File: src/rtl/glb_stream_scheduler.sv
// Round-robin scheduler sharing one GLB stream channel among NUM_STREAMS write sources.
// A grant is held for up to BURST_LEN words or until a segment-end word; output is a single register.
module glb_stream_scheduler #(
  parameter int NUM_STREAMS = 4,
  parameter int DATA_WIDTH  = 17,
  parameter int BURST_LEN   = 8,
  localparam int ID_W = (NUM_STREAMS > 1) ? $clog2(NUM_STREAMS) : 1
) (
  input  logic                              clk,
  input  logic                              rst,
  input  logic                              flush,
  input  logic [NUM_STREAMS-1:0]            stream_en,
  input  logic [NUM_STREAMS*DATA_WIDTH-1:0] in_data,
  input  logic [NUM_STREAMS-1:0]            in_valid,
  output logic [NUM_STREAMS-1:0]            in_ready,
  input  logic [NUM_STREAMS-1:0]            in_done,
  output logic [DATA_WIDTH-1:0]             out_data,
  output logic [ID_W-1:0]                   out_id,
  output logic                              out_valid,
  input  logic                              out_ready,
  output logic                              grant_active,
  output logic                              all_done
);

  typedef enum logic {IDLE, GRANT} state_t;

  state_t                 state_q, state_d;
  logic [ID_W-1:0]        sel_q, sel_d;
  logic [ID_W-1:0]        rr_q, rr_d;
  logic [7:0]             burst_q, burst_d;
  logic [NUM_STREAMS-1:0] eligible;
  logic [ID_W-1:0]        pick;
  logic                   pick_vld;
  logic [DATA_WIDTH-1:0]  sel_data;
  logic                   sel_valid, sel_done, sel_en;
  logic                   sel_ready, xfer;

  assign eligible     = stream_en & in_valid & ~in_done;
  assign grant_active = (state_q == GRANT);

  // First eligible index after the rr pointer, wrapping around.
  always_comb begin
    pick     = '0;
    pick_vld = 1'b0;
    for (int k = 1; k <= NUM_STREAMS; k++) begin
      for (int i = 0; i < NUM_STREAMS; i++) begin
        if (!pick_vld && eligible[i] && (((int'(rr_q) + k) % NUM_STREAMS) == i)) begin
          pick     = ID_W'(i);
          pick_vld = 1'b1;
        end
      end
    end
  end

  always_comb begin
    sel_data  = '0;
    sel_valid = 1'b0;
    sel_done  = 1'b0;
    sel_en    = 1'b0;
    for (int i = 0; i < NUM_STREAMS; i++) begin
      if (sel_q == ID_W'(i)) begin
        sel_data  = in_data[i*DATA_WIDTH +: DATA_WIDTH];
        sel_valid = in_valid[i];
        sel_done  = in_done[i];
        sel_en    = stream_en[i];
      end
    end
  end

  // Ready is withheld during rst/flush so no word is accepted that would be dropped.
  assign sel_ready = !rst && !flush && (state_q == GRANT) && (!out_valid || out_ready);
  assign xfer      = sel_valid && sel_ready;

  always_comb begin
    in_ready = '0;
    for (int i = 0; i < NUM_STREAMS; i++) begin
      if (sel_q == ID_W'(i)) in_ready[i] = sel_ready;
    end
  end

  always_comb begin
    state_d = state_q;
    sel_d   = sel_q;
    rr_d    = rr_q;
    burst_d = burst_q;
    case (state_q)
      IDLE: begin
        if (pick_vld) begin
          sel_d   = pick;
          rr_d    = pick;
          burst_d = '0;
          state_d = GRANT;
        end
      end
      GRANT: begin
        if (xfer) begin
          if (sel_data[DATA_WIDTH-1] || (burst_q == 8'(BURST_LEN - 1))) state_d = IDLE;
          else burst_d = burst_q + 8'd1;
        end else if (!sel_valid && (sel_done || !sel_en)) begin
          state_d = IDLE;
        end
      end
      default: state_d = IDLE;
    endcase
    if (flush) begin
      state_d = IDLE;
      burst_d = '0;
      rr_d    = ID_W'(NUM_STREAMS - 1);
    end
  end

  always_ff @(posedge clk) begin
    if (rst) begin
      state_q <= IDLE;
      sel_q   <= '0;
      rr_q    <= ID_W'(NUM_STREAMS - 1);
      burst_q <= '0;
    end else begin
      state_q <= state_d;
      sel_q   <= sel_d;
      rr_q    <= rr_d;
      burst_q <= burst_d;
    end
  end

  always_ff @(posedge clk) begin
    if (rst) begin
      out_valid <= 1'b0;
      out_data  <= '0;
      out_id    <= '0;
    end else if (flush) begin
      out_valid <= 1'b0;
    end else if (xfer) begin
      out_valid <= 1'b1;
      out_data  <= sel_data;
      out_id    <= sel_q;
    end else if (out_valid && out_ready) begin
      out_valid <= 1'b0;
    end
  end

  always_ff @(posedge clk) begin
    if (rst) all_done <= 1'b0;
    else     all_done <= !flush && (&(~stream_en | in_done)) && !out_valid && (state_q == IDLE);
  end

endmodule

File: config.mk
export PLATFORM = ihp-sg13g2
export DESIGN_NAME = glb_stream_scheduler
export DESIGN_NICKNAME = d
export VERILOG_FILES = /design/src/rtl/glb_stream_scheduler.sv
export SDC_FILE = /design/constraint.sdc
export NUM_CORES = 1
export LEC_CHECK = 0
export ABC_CLOCK_PERIOD_IN_PS = 1870
export BUFFER_PORTS_ARGS = -buffer_cell sg13g2_buf_2
export CAP_MARGIN = 20
export CORE_MARGIN = 20
export CORE_UTILIZATION = 40
export CTS_CLUSTER_SIZE = 6
export DETAILED_ROUTE_END_ITERATION = 16
export HOLD_SLACK_MARGIN = 0.03
export MAX_ROUTING_LAYER = Metal4
export PLACE_DENSITY = 0.8
export SKIP_CTS_REPAIR_TIMING = 1
export SYNTH_ARGS = -nofsm -noshare
export SYNTH_HDL_FRONTEND = slang
export SYNTH_SLANG_ARGS = --single-unit
File: constraint.sdc
create_clock -name clk -period 1.87 [get_ports clk]
set_clock_uncertainty 0.2 [all_clocks]
set_input_delay 0.187 -clock clk [delete_from_list [all_inputs] [get_ports clk]]
set_output_delay 0.187 -clock clk [all_outputs]
set_load 0.01 [all_outputs]
==> flow_summary.json, run 1 <==
{
  "drt_wl_total_microns": 10700,
  "clock_latency_ps": 220,
  "globalplace.congestion": 0.746,
  "cp_slowest_stage_delay_ps": 340,
  "row_count": 25,
  "cts_tree": "done",
  "synthFlopType": "dfrbpq_1",
  "io_pins": 110,
  "critPathMostFrequentCell": "buf_1",
  "wire_per_inst_microns": 27.1,
  "drt_iter0_drc": 167,
  "gr-total-overflow": 0,
  "syn_inst": 232,
  "ir_drop_mv": 4.15,
  "setup_slack_ps": 229,
  "antenna_left": 0,
  "nWellTaps": 0,
  "place_area_sq_um": 5200,
  "finalPower_mw": 1.62,
  "crit_chain": "buf_1, buf_1, mux4_1, nand2_1, a21oi_1",
  "port_buffers": 109,
  "drt_pass1_iterations": 4,
  "core-area_sq_um": 9390,
  "dp_hpwl_microns": 9070,
  "tightest_slew_ps": 312,
  "min_period_ps": 1640,
  "layout-drive-gt1-share_pct": 29.9,
  "finalNetCount": 474,
  "status": "finished, final reports clean",
  "synth.cell_area_sq_um": 4000,
  "grt_pass1_vias": 2262,
  "setup_viol_count_final": 0,
  "clk_pin_slew_ps": 40,
  "crit_path_start_kind": "flip-flop",
  "synth_seq_cells": 34,
  "routed_via_density": 5.68,
  "endpoint_kind": "flip-flop",
  "crit_buf_inv": 2,
  "cts_sinks": 34,
  "die_h_microns": 140,
  "synth.distinct_cells": 30,
  "cts_buffers": 9,
  "max_freq_mhz": 609,
  "die-area_sq_um": 19600,
  "tns_ps": 0,
  "maxCapViolCount": 0,
  "grt_start_max_net_pins": 9,
  "grt_pass1_wl_microns": 15900,
  "fanout_violations": 0,
  "cts_root_buf": "buf_4",
  "synth_common_cells": "46 x nand2_1, 34 x dfrbpq_1, 27 x a21oi_1",
  "arrival_ps": 1550,
  "hold_viol_final": 0,
  "synth_area_leaders": "dfrbpq_1 42%, mux4_1 18%, nand2_1 8.4%",
  "critPathKind": "reg2reg",
  "dieWidth_microns": 140,
  "synth_warnings": 1,
  "start_util_pct": 42.6,
  "synth_top_area_share_pct": 41.7,
  "final_max_slew_viol_count": 0,
  "area_growth_pct": 36.1,
  "grt_antenna_before_repair": 0,
  "stdcell_count": 394,
  "slowest_stage": "buf_1",
  "cp.required_ps": 1780,
  "dpl_worst_slack_ps": 227,
  "htreeDepth": 3,
  "final.fill_count": 506,
  "crit_fanout": 7,
  "cts_buffer_depth": 2,
  "critPathTopFamily": "buffers and inverters",
  "synth_most_common_cell": "nand2_1",
  "yosysSeqAreaShare_pct": 41.7,
  "p_per_area_nw_per_um2": 298,
  "placedCellCount": 374,
  "syn_avg_cell_area_sq_um": 17.2,
  "hp-class": "in2reg",
  "antenna_cells": 0,
  "fin_crit_sh_pct": 87.8,
  "drc": 0,
  "yosysTopAreaCell": "dfrbpq_1",
  "rsz0062_at_grt": "false",
  "gr-usage-all-layers_pct": 10.5,
  "p_leak_nw": 277,
  "dr_total_vias": 2237,
  "slew_headroom_pct": 87.5,
  "final_cell_area_sq_um": 5440
}
## stage by stage
stage	hold slack [ps]	util (%)
after floorplan	45.7	-
after global placement	84.9	55.3
after detailed placement	89.0	55.3
after CTS	-95.2	57.1
after global routing	37.6	58.0
final	30.9	58.0
## area by class of cell
cell class                      instances  area, sq um  area share [%]
Clock buffer                            9          131            2.40
Inverter                                8         43.5           0.800
Multi-Input combinational cell        172         2130            39.1
Timing Repair Buffer                  131         1190            21.9
Tie cell                               34          247            4.53
Clock inverter                          6         32.7           0.600
Sequential cell                        34         1670            30.6
## registers in the layout, summed over array words and instances (netlist names)
| name | cells |
|---|---|
| out_id | 2 |
| grant_active | 1 |
| sel_q | 2 |
| burst_q | 8 |
| all_done | 1 |
| out_valid | 1 |
| out_data | 17 |
| rr_q | 2 |
## layer usage
metal | track usage [%] | up-vias | wire length (microns)
Metal4 | 0.454 | 0 | 466
Metal2 | 19.8 | 1020 | 5860
Metal5 | - | - | 0
Metal3 | 11.1 | 50 | 4360
Metal1 | - | 1167 | -
## worst reg2reg max path, delay by kind of cell, from the launching register on
kind                   cells  stage delay [ps]
AOI/OAI and AO/OA          1               60
muxes                      1              300
DFF                        1              270
and+or+nand+nor            1               50
buffers and inverters      2              640
## report_power, final
part	switching, mW	internal (mW)
Sequential	0.00946	0.994
Clock	0.178	0.186
Combinational	0.104	0.152
## placed cells by master, fill, tap and decap left out, types with 5 or more instances in the layout
cell type      Yosys  routed
nand4_1            6       6
nand2b_1          12      12
dlygate4sd3_1      0       5
a21oi_1           27      27
buf_2              3     109
inv_1              8      14
o21ai_1            8       8
nand3_1            9       9
buf_4              1       9
dfrbpq_1          34      34
nor3_1             6       6
nor2_1             8       8
tiehi              1      34
nand3b_1           5       5
nand2_1           46      46
buf_1             12      17
mux4_1            19      19
## worst paths after layout
check                from      endpoint  slack [ps]  depth (start not counted)
min          stream_en[1]      all_done          30                          4
max reg2reg      sel_q[0]  out_data[14]         230                          5
max              sel_q[0]  out_data[14]         230                          5
min reg2reg  out_data[13]  out_data[13]         100                          2
## logic make-up (layout without fill, tap and decap cells)
logic type	Yosys count	in the layout	share of synthesized area, %
flops	34	34	41.7
xor+xnor	1	1	0.363
compound gates	40	40	9.58
simple gates	110	110	24.3
buf+inv	25	154	4.90
mux	21	21	19.0
other cells	1	34	0.182
Note: power is estimated with default switching activity, not from simulation.
==> inputs of run 2 (changes only) <==
--- a/config.mk
+++ b/config.mk
@@ -5,7 +5,7 @@
 export SDC_FILE = /design/constraint.sdc
 export NUM_CORES = 1
 export LEC_CHECK = 0
-export ABC_CLOCK_PERIOD_IN_PS = 1870
+export ABC_CLOCK_PERIOD_IN_PS = 2130
 export BUFFER_PORTS_ARGS = -buffer_cell sg13g2_buf_2
 export CAP_MARGIN = 20
 export CORE_MARGIN = 20
==> constraint.sdc (replaced) <==
create_clock -name clk -period 2.13 [get_ports clk]
set_clock_uncertainty 0.2 [all_clocks]
set_input_delay 0.213 -clock clk [delete_from_list [all_inputs] [get_ports clk]]
set_output_delay 0.213 -clock clk [all_outputs]
set_load 0.01 [all_outputs]
==> run 2 against run 1 <==
Effect of this change:
- worst setup slack gained 230 ps
- fmax decreased by 1.8%
- sequential cell count stayed put
- largest cell class unchanged
- combinational power down 13%
- die area did not move
==> flow_summary.json, run 2 (synthesis gave the netlist of run 1 again) <==
{
  "status": "finished, final reports clean",
  "min_period_ps": 1670,
  "drc": 0,
  "dr_wl_metal3_microns": 4280,
  "arrival_ps": 1570,
  "io_pins": 110,
  "setup_viol_count_final": 0,
  "hp-class": "in2reg",
  "fanout_violations": 0,
  "stdcell_count": 391,
  "routed_via_density": 5.53,
  "crit_path_start_kind": "flip-flop",
  "max_freq_mhz": 598,
  "tightest_slew_ps": 361,
  "pwr-share-seq_pct": 61.8,
  "port_buffers": 109,
  "endpoint_kind": "flip-flop",
  "cts_tree": "done",
  "place_area_sq_um": 5200,
  "final.fill_count": 532,
  "p_switching_uw": 259,
  "ir_drop_mv": 2.95,
  "largest_reg_flops": 17,
  "slew_headroom_pct": 85.6,
  "cp-startpoint": "sel_q[0]",
  "tns_ps": 0,
  "row_count": 25,
  "drt_pass1_iterations": 4,
  "final_max_slew_viol_count": 0,
  "hold_viol_final": 0,
  "layout-drive-gt1-share_pct": 30.2,
  "utilization_pct": 57.4,
  "die_h_microns": 140,
  "clk_pin_slew_ps": 40,
  "placedCellCount": 374,
  "p_per_area_nw_per_um2": 264,
  "cts_sinks": 34,
  "final_common_cell": "buf_2",
  "largest-register": "out_data",
  "p_int_mw": 1.17,
  "finalPower_mw": 1.42,
  "clock_latency_ps": 220,
  "dp_hpwl_microns": 9020,
  "start_util_pct": 42.6,
  "die-area_sq_um": 19600,
  "cts_buffer_depth": 2,
  "drt_wl_total_microns": 10800,
  "final_cell_area_sq_um": 5390,
  "htreeDepth": 3,
  "grt_pass1_vias": 2265,
  "nWellTaps": 0,
  "fin_crit_sh_pct": 78.5,
  "power_frac_comb_pct": 15.6,
  "drt_iter0_drc": 82,
  "switching_share_pct": 18.2,
  "maxCapViolCount": 0,
  "grt_start_max_net_pins": 9,
  "cp.required_ps": 2020,
  "wire_per_inst_microns": 27.5,
  "rsz0062_at_grt": "false",
  "area_growth_pct": 34.9,
  "dr_total_vias": 2161,
  "cts_buffers": 9,
  "antenna_left": 0,
  "clockPowerShare_pct": 22.6,
  "grt_pass1_wl_microns": 16100,
  "cts_root_buf": "buf_4",
  "dieWidth_microns": 140,
  "critPathKind": "reg2reg",
  "worstHoldStart": "flush",
  "crit_fanout": 8,
  "gr-total-overflow": 0,
  "core-area_sq_um": 9390,
  "reg_top3": "out_data x17, burst_q x8",
  "grt_antenna_before_repair": 0,
  "antenna_cells": 0,
  "p_leak_nw": 275,
  "rr_startpoint": "sel_q[0]",
  "wl_metal4_microns": 87,
  "gr-usage-all-layers_pct": 10.4,
  "globalplace.congestion": 0.748,
  "finalNetCount": 471,
  "wl_metal2_microns": 6390,
  "final_cell_mix": "109 x buf_2, 46 x nand2_1, 34 x dfrbpq_1, 34 x tiehi, 27 x a21oi_1"
}
-- run 2: cell count changes in the layout (fill, tap and decap cells not counted), sizes merged --
cell and delta:
dlygate4sd3 -3
-- run 2: routing by layer --
metal	up-vias	global-route usage [%]	part of all wire (%)
Metal1	1157	-	-
Metal2	984	20.6	59
Metal3	20	10.7	40
Metal4	0	0	0.81
Metal5	-	-	0
-- run 2: final cells by class --
| cell class | instances | area (sq um) | area share (%) |
|---|---|---|---|
| clock inverter | 6 | 32.7 | 0.606 |
| clock buffer | 9 | 131 | 2.42 |
| sequential | 34 | 1670 | 30.9 |
| timing repair buffer | 128 | 1140 | 21.2 |
| multi-input combinational | 172 | 2130 | 39.5 |
| inverter | 8 | 43.5 | 0.808 |
| tie | 34 | 247 | 4.58 |
-- run 2: final timing paths --
path                end  slack (ps)  cells past startpoint
min          burst_q[0]          60                      3
max          burst_q[3]         460                      6
min reg2reg    all_done         100                      1
max reg2reg  burst_q[3]         460                      6
-- run 2: per-stage QoR --
stage,setup slack (ps),hold slack [ps]
global placement,446,86.1
global route,385,50.3
CTS,479,-11.8
finish,458,63.3
floorplan,722,71.7
detailed placement,378,86.2
-- run 2: critical path, stage by stage, from the launching register on --
cell and delay, ps:
dfrbpq_1 290, mux4_1 240, nand4_1 180, buf_1 190, nor4_1 210, mux2_1 200, o21ai_1 40
-- run 2: power groups by stage --
stage / logic [mW] / registers, mW / clock network, mW
finish: 0.222 / 0.881 / 0.321
CTS: 0.218 / 0.881 / 0.327
floorplan: 0.142 / 0.887 / 0
global placement: 0.211 / 0.891 / 0
detailed placement: 0.216 / 0.891 / 0
global route: 0.236 / 0.881 / 0.357
==> inputs of run 3 (changes only) <==
--- a/config.mk
+++ b/config.mk
@@ -5,7 +5,8 @@
 export SDC_FILE = /design/constraint.sdc
 export NUM_CORES = 1
 export LEC_CHECK = 0
-export ABC_CLOCK_PERIOD_IN_PS = 2130
+export ABC_AREA = 1
+export ABC_CLOCK_PERIOD_IN_PS = 1500
 export BUFFER_PORTS_ARGS = -buffer_cell sg13g2_buf_2
 export CAP_MARGIN = 20
 export CORE_MARGIN = 20
@@ -14,7 +15,7 @@
 export DETAILED_ROUTE_END_ITERATION = 16
 export HOLD_SLACK_MARGIN = 0.03
 export MAX_ROUTING_LAYER = Metal4
-export PLACE_DENSITY = 0.8
+export PLACE_DENSITY = 0.83
 export SKIP_CTS_REPAIR_TIMING = 1
 export SYNTH_ARGS = -nofsm -noshare
 export SYNTH_HDL_FRONTEND = slang
==> constraint.sdc (replaced) <==
create_clock -name clk -period 1.5 [get_ports clk]
set_clock_uncertainty 0.2 [all_clocks]
set_input_delay 0.15 -clock clk [delete_from_list [all_inputs] [get_ports clk]]
set_output_delay 0.15 -clock clk [all_outputs]
set_load 0.01 [all_outputs]
==> run 3 against run 2 <==
Effect of this change:
- the flow now finishes with violations (negative setup slack)
- fmax shrank 0.14%
- die area grew 1.1%
- synthesized cell count grew 34%
- via count grew 36%
- final area grew 14%
- total power grew 58%
- combinational power grew 130%
- synthesized area grew 1.5%
- hold slack lost 34 ps
- critical path depth grew 8
- register-to-register slack lost 630 ps
- wire length grew 15%
==> flow_summary.json, run 3 <==
{
  "placedCellCount": 513,
  "synth-xor-area-share_pct": 0.358,
  "p_switching_uw": 516,
  "dr_total_vias": 2943,
  "gr-total-overflow": 0,
  "cp_slowest_stage_delay_ps": 210,
  "synth_area_leaders": "dfrbpq_1 41%, a22oi_1 11%, a21oi_1 10%",
  "crit_path_end": "burst_q[2]",
  "tns_ps": -4200,
  "htreeDepth": 3,
  "cp.required_ps": 1400,
  "fin_crit_sh_pct": 112,
  "drc": 0,
  "grt_pass1_vias": 2826,
  "setup_slack_ps": -174,
  "synth_seq_cells": 34,
  "cts_buffers": 9,
  "final_max_slew_viol_count": 0,
  "io_pins": 110,
  "largest-register": "out_data",
  "synth.cell_area_sq_um": 4060,
  "synth-simple-area-share_pct": 27.0,
  "crit_buf_inv": 2,
  "wire_per_inst_microns": 23.0,
  "dieWidth_microns": 141,
  "port_buffers": 109,
  "critPathMostFrequentCell": "nand2_2",
  "slowest_stage": "dfrbpq_2",
  "gr-usage-all-layers_pct": 11.5,
  "status": "complete, but fails checks",
  "start_util_pct": 42.8,
  "switching_share_pct": 22.9,
  "wl_metal2_microns": 6990,
  "clk_pin_slew_ps": 40,
  "area_growth_pct": 51.0,
  "tightest_slew_ps": 206,
  "synth_top_area_share_pct": 41.1,
  "syn_avg_cell_area_sq_um": 13.1,
  "power_frac_comb_pct": 22.5,
  "critPathKind": "reg2reg",
  "drt_iter0_drc": 145,
  "crit_chain": "inv_2, nand2_2, nor2_2, nor2_2, nand3_1, nor3_2, nand4_1, nor3_2, nand3_1, nand2_2, nand2_2, buf_1, nand2_1, nor2b_2",
  "core-area_sq_um": 9480,
  "globalplace.congestion": 0.700,
  "synthMuxAreaShare_pct": 0,
  "hp-class": "in2reg",
  "path_depth": 14,
  "endpoint_kind": "flip-flop",
  "pwr-share-seq_pct": 56.8,
  "cts_sinks": 34,
  "p_int_mw": 1.74,
  "synth.distinct_cells": 27,
  "nWellTaps": 0,
  "die-area_sq_um": 19800,
  "grt_start_max_net_pins": 9,
  "final_common_cell": "buf_2",
  "largest_reg_flops": 17,
  "dr_wl_metal3_microns": 4800,
  "antenna_left": 0,
  "hold_viol_final": 0,
  "finalNetCount": 619,
  "highest_layer": "Metal4",
  "timing.rr.end": "burst_q[2]",
  "ir_drop_mv": 2.98,
  "final_cell_mix": "118 x buf_2, 69 x buf_1, 44 x a21oi_1",
  "cts_buffer_depth": 2,
  "dp_hpwl_microns": 10100,
  "synth_compound_area_share_pct": 23.8,
  "clockPowerShare_pct": 20.8,
  "critPathTopFamily": "simple AND/OR/NAND/NOR gates",
  "synth_warnings": 1,
  "rsz0062_at_grt": "true",
  "maxCapViolCount": 0,
  "antenna_cells": 0,
  "cts_tree": "done",
  "reg2reg_slack_ps": -170,
  "p_leak_nw": 245,
  "die_h_microns": 141,
  "max_freq_mhz": 597,
  "layout-drive-gt1-share_pct": 30.9,
  "drt_pass1_iterations": 4,
  "row_count": 25,
  "p_per_area_nw_per_um2": 369,
  "rr_startpoint": "rr_q[1]",
  "stdcell_count": 540,
  "violations": "negative setup slack",
  "routed_via_density": 5.45,
  "syn_inst": 310,
  "reg_top3": "out_data x17, burst_q x8",
  "ff2ff_path_depth": 14,
  "arrival_ps": 1570,
  "crit_fanout": 8,
  "grt_pass1_wl_microns": 18100,
  "cp-startpoint": "rr_q[1]",
  "synthFlopType": "dfrbpq_1",
  "synth_comb_area_leader": "simple AND/OR/NAND/NOR gates",
  "slew_headroom_pct": 91.8,
  "min_period_ps": 1670,
  "wl_metal4_microns": 606,
  "utilization_pct": 64.6,
  "yosysTopAreaCell": "dfrbpq_1",
  "drt_wl_total_microns": 12400,
  "fanout_violations": 0,
  "cts_root_buf": "buf_4",
  "clock_latency_ps": 220,
  "grt_antenna_before_repair": 0,
  "synth_common_cells": "46 x a21oi_1, 44 x nand2_1, 40 x a22oi_1",
  "yosysSeqAreaShare_pct": 41.1,
  "setup_viol_count_final": 36,
  "synth_most_common_cell": "a21oi_1",
  "crit_path_start_kind": "flip-flop"
}
==> run 3: cell count changes after synthesis, moves of 4 or more <==
| cell | delta |
|---|---|
| a21oi_1 | +19 |
| nand2_2 | +6 |
| nand2b_1 | -11 |
| inv_1 | +18 |
| inv_2 | +4 |
| nand3_1 | +6 |
| nand3b_1 | -4 |
| nor2b_2 | +5 |
| nor2_1 | +28 |
| mux4_1 | -19 |
| a22oi_1 | +39 |
==> run 3: layer usage <==
| layer | vias up | global-route usage [%] |
|---|---|---|
| Metal4 | 0 | 0.191 |
| Metal1 | 1518 | - |
| Metal5 | - | - |
| Metal2 | 1317 | 22.7 |
| Metal3 | 108 | 11.6 |
==> run 3: how the worst min path moves through the flow <==
stage                     start      endpoint  slack [ps]  depth (start not counted)
detailed placement    out_id[0]     out_id[0]          80                          2
global route        in_data[64]  out_data[13]          30                          5
finish              in_data[61]  out_data[10]          30                          5
global placement      out_valid      all_done          70                          1
CTS                   out_ready     out_valid         -50                          4
floorplan            in_done[1]      all_done          70                          2
==> run 3: worst min-delay path, cell delays in order <==
cell     delay, ps
buf_2           60
a22oi_1         60
a21oi_1         70
a21oi_1         40
nor2_1          30
==> run 3: metrics by stage <==
step                      hold slack (ps)  cell area (sq um)  total power, mW  setup WS, ps
after CTS                           -51.1               5920             2.21          -136
after floorplan                      67.7               4320             1.55         -55.3
after detailed placement             83.1               5750             1.75          -216
final                                29.3               6130             2.26          -174
after global routing                 30.5               6130             2.36          -281
after global placement               68.6               5750             1.73          -142
==> run 3: power by group through the flow <==
stage / registers (mW) / logic [mW] / clock network (mW)
after global placement: 1.29 / 0.440 / 0
after floorplan: 1.29 / 0.255 / 0
after CTS: 1.28 / 0.454 / 0.480
after detailed placement: 1.30 / 0.451 / 0
after global routing: 1.28 / 0.553 / 0.521
final: 1.28 / 0.507 / 0.469
==> run 3: cells by family (layout without fill, tap and decap cells) <==
logic type / Yosys count / count (layout)
other cells: 1 / 34
simple gates: 130 / 130
xor+xnor: 1 / 1
flops: 34 / 34
compound gates: 98 / 98
buf+inv: 46 / 243
==> run 3: cell type report <==
class	instances	area, sq um
clock inverters	6	32.7
tie cells	34	247
multi-input cells	229	2110
clock buffers	10	138
repair buffers	196	1730
flip-flops and latches	34	1670
fillers	503	3350
inverters	31	198
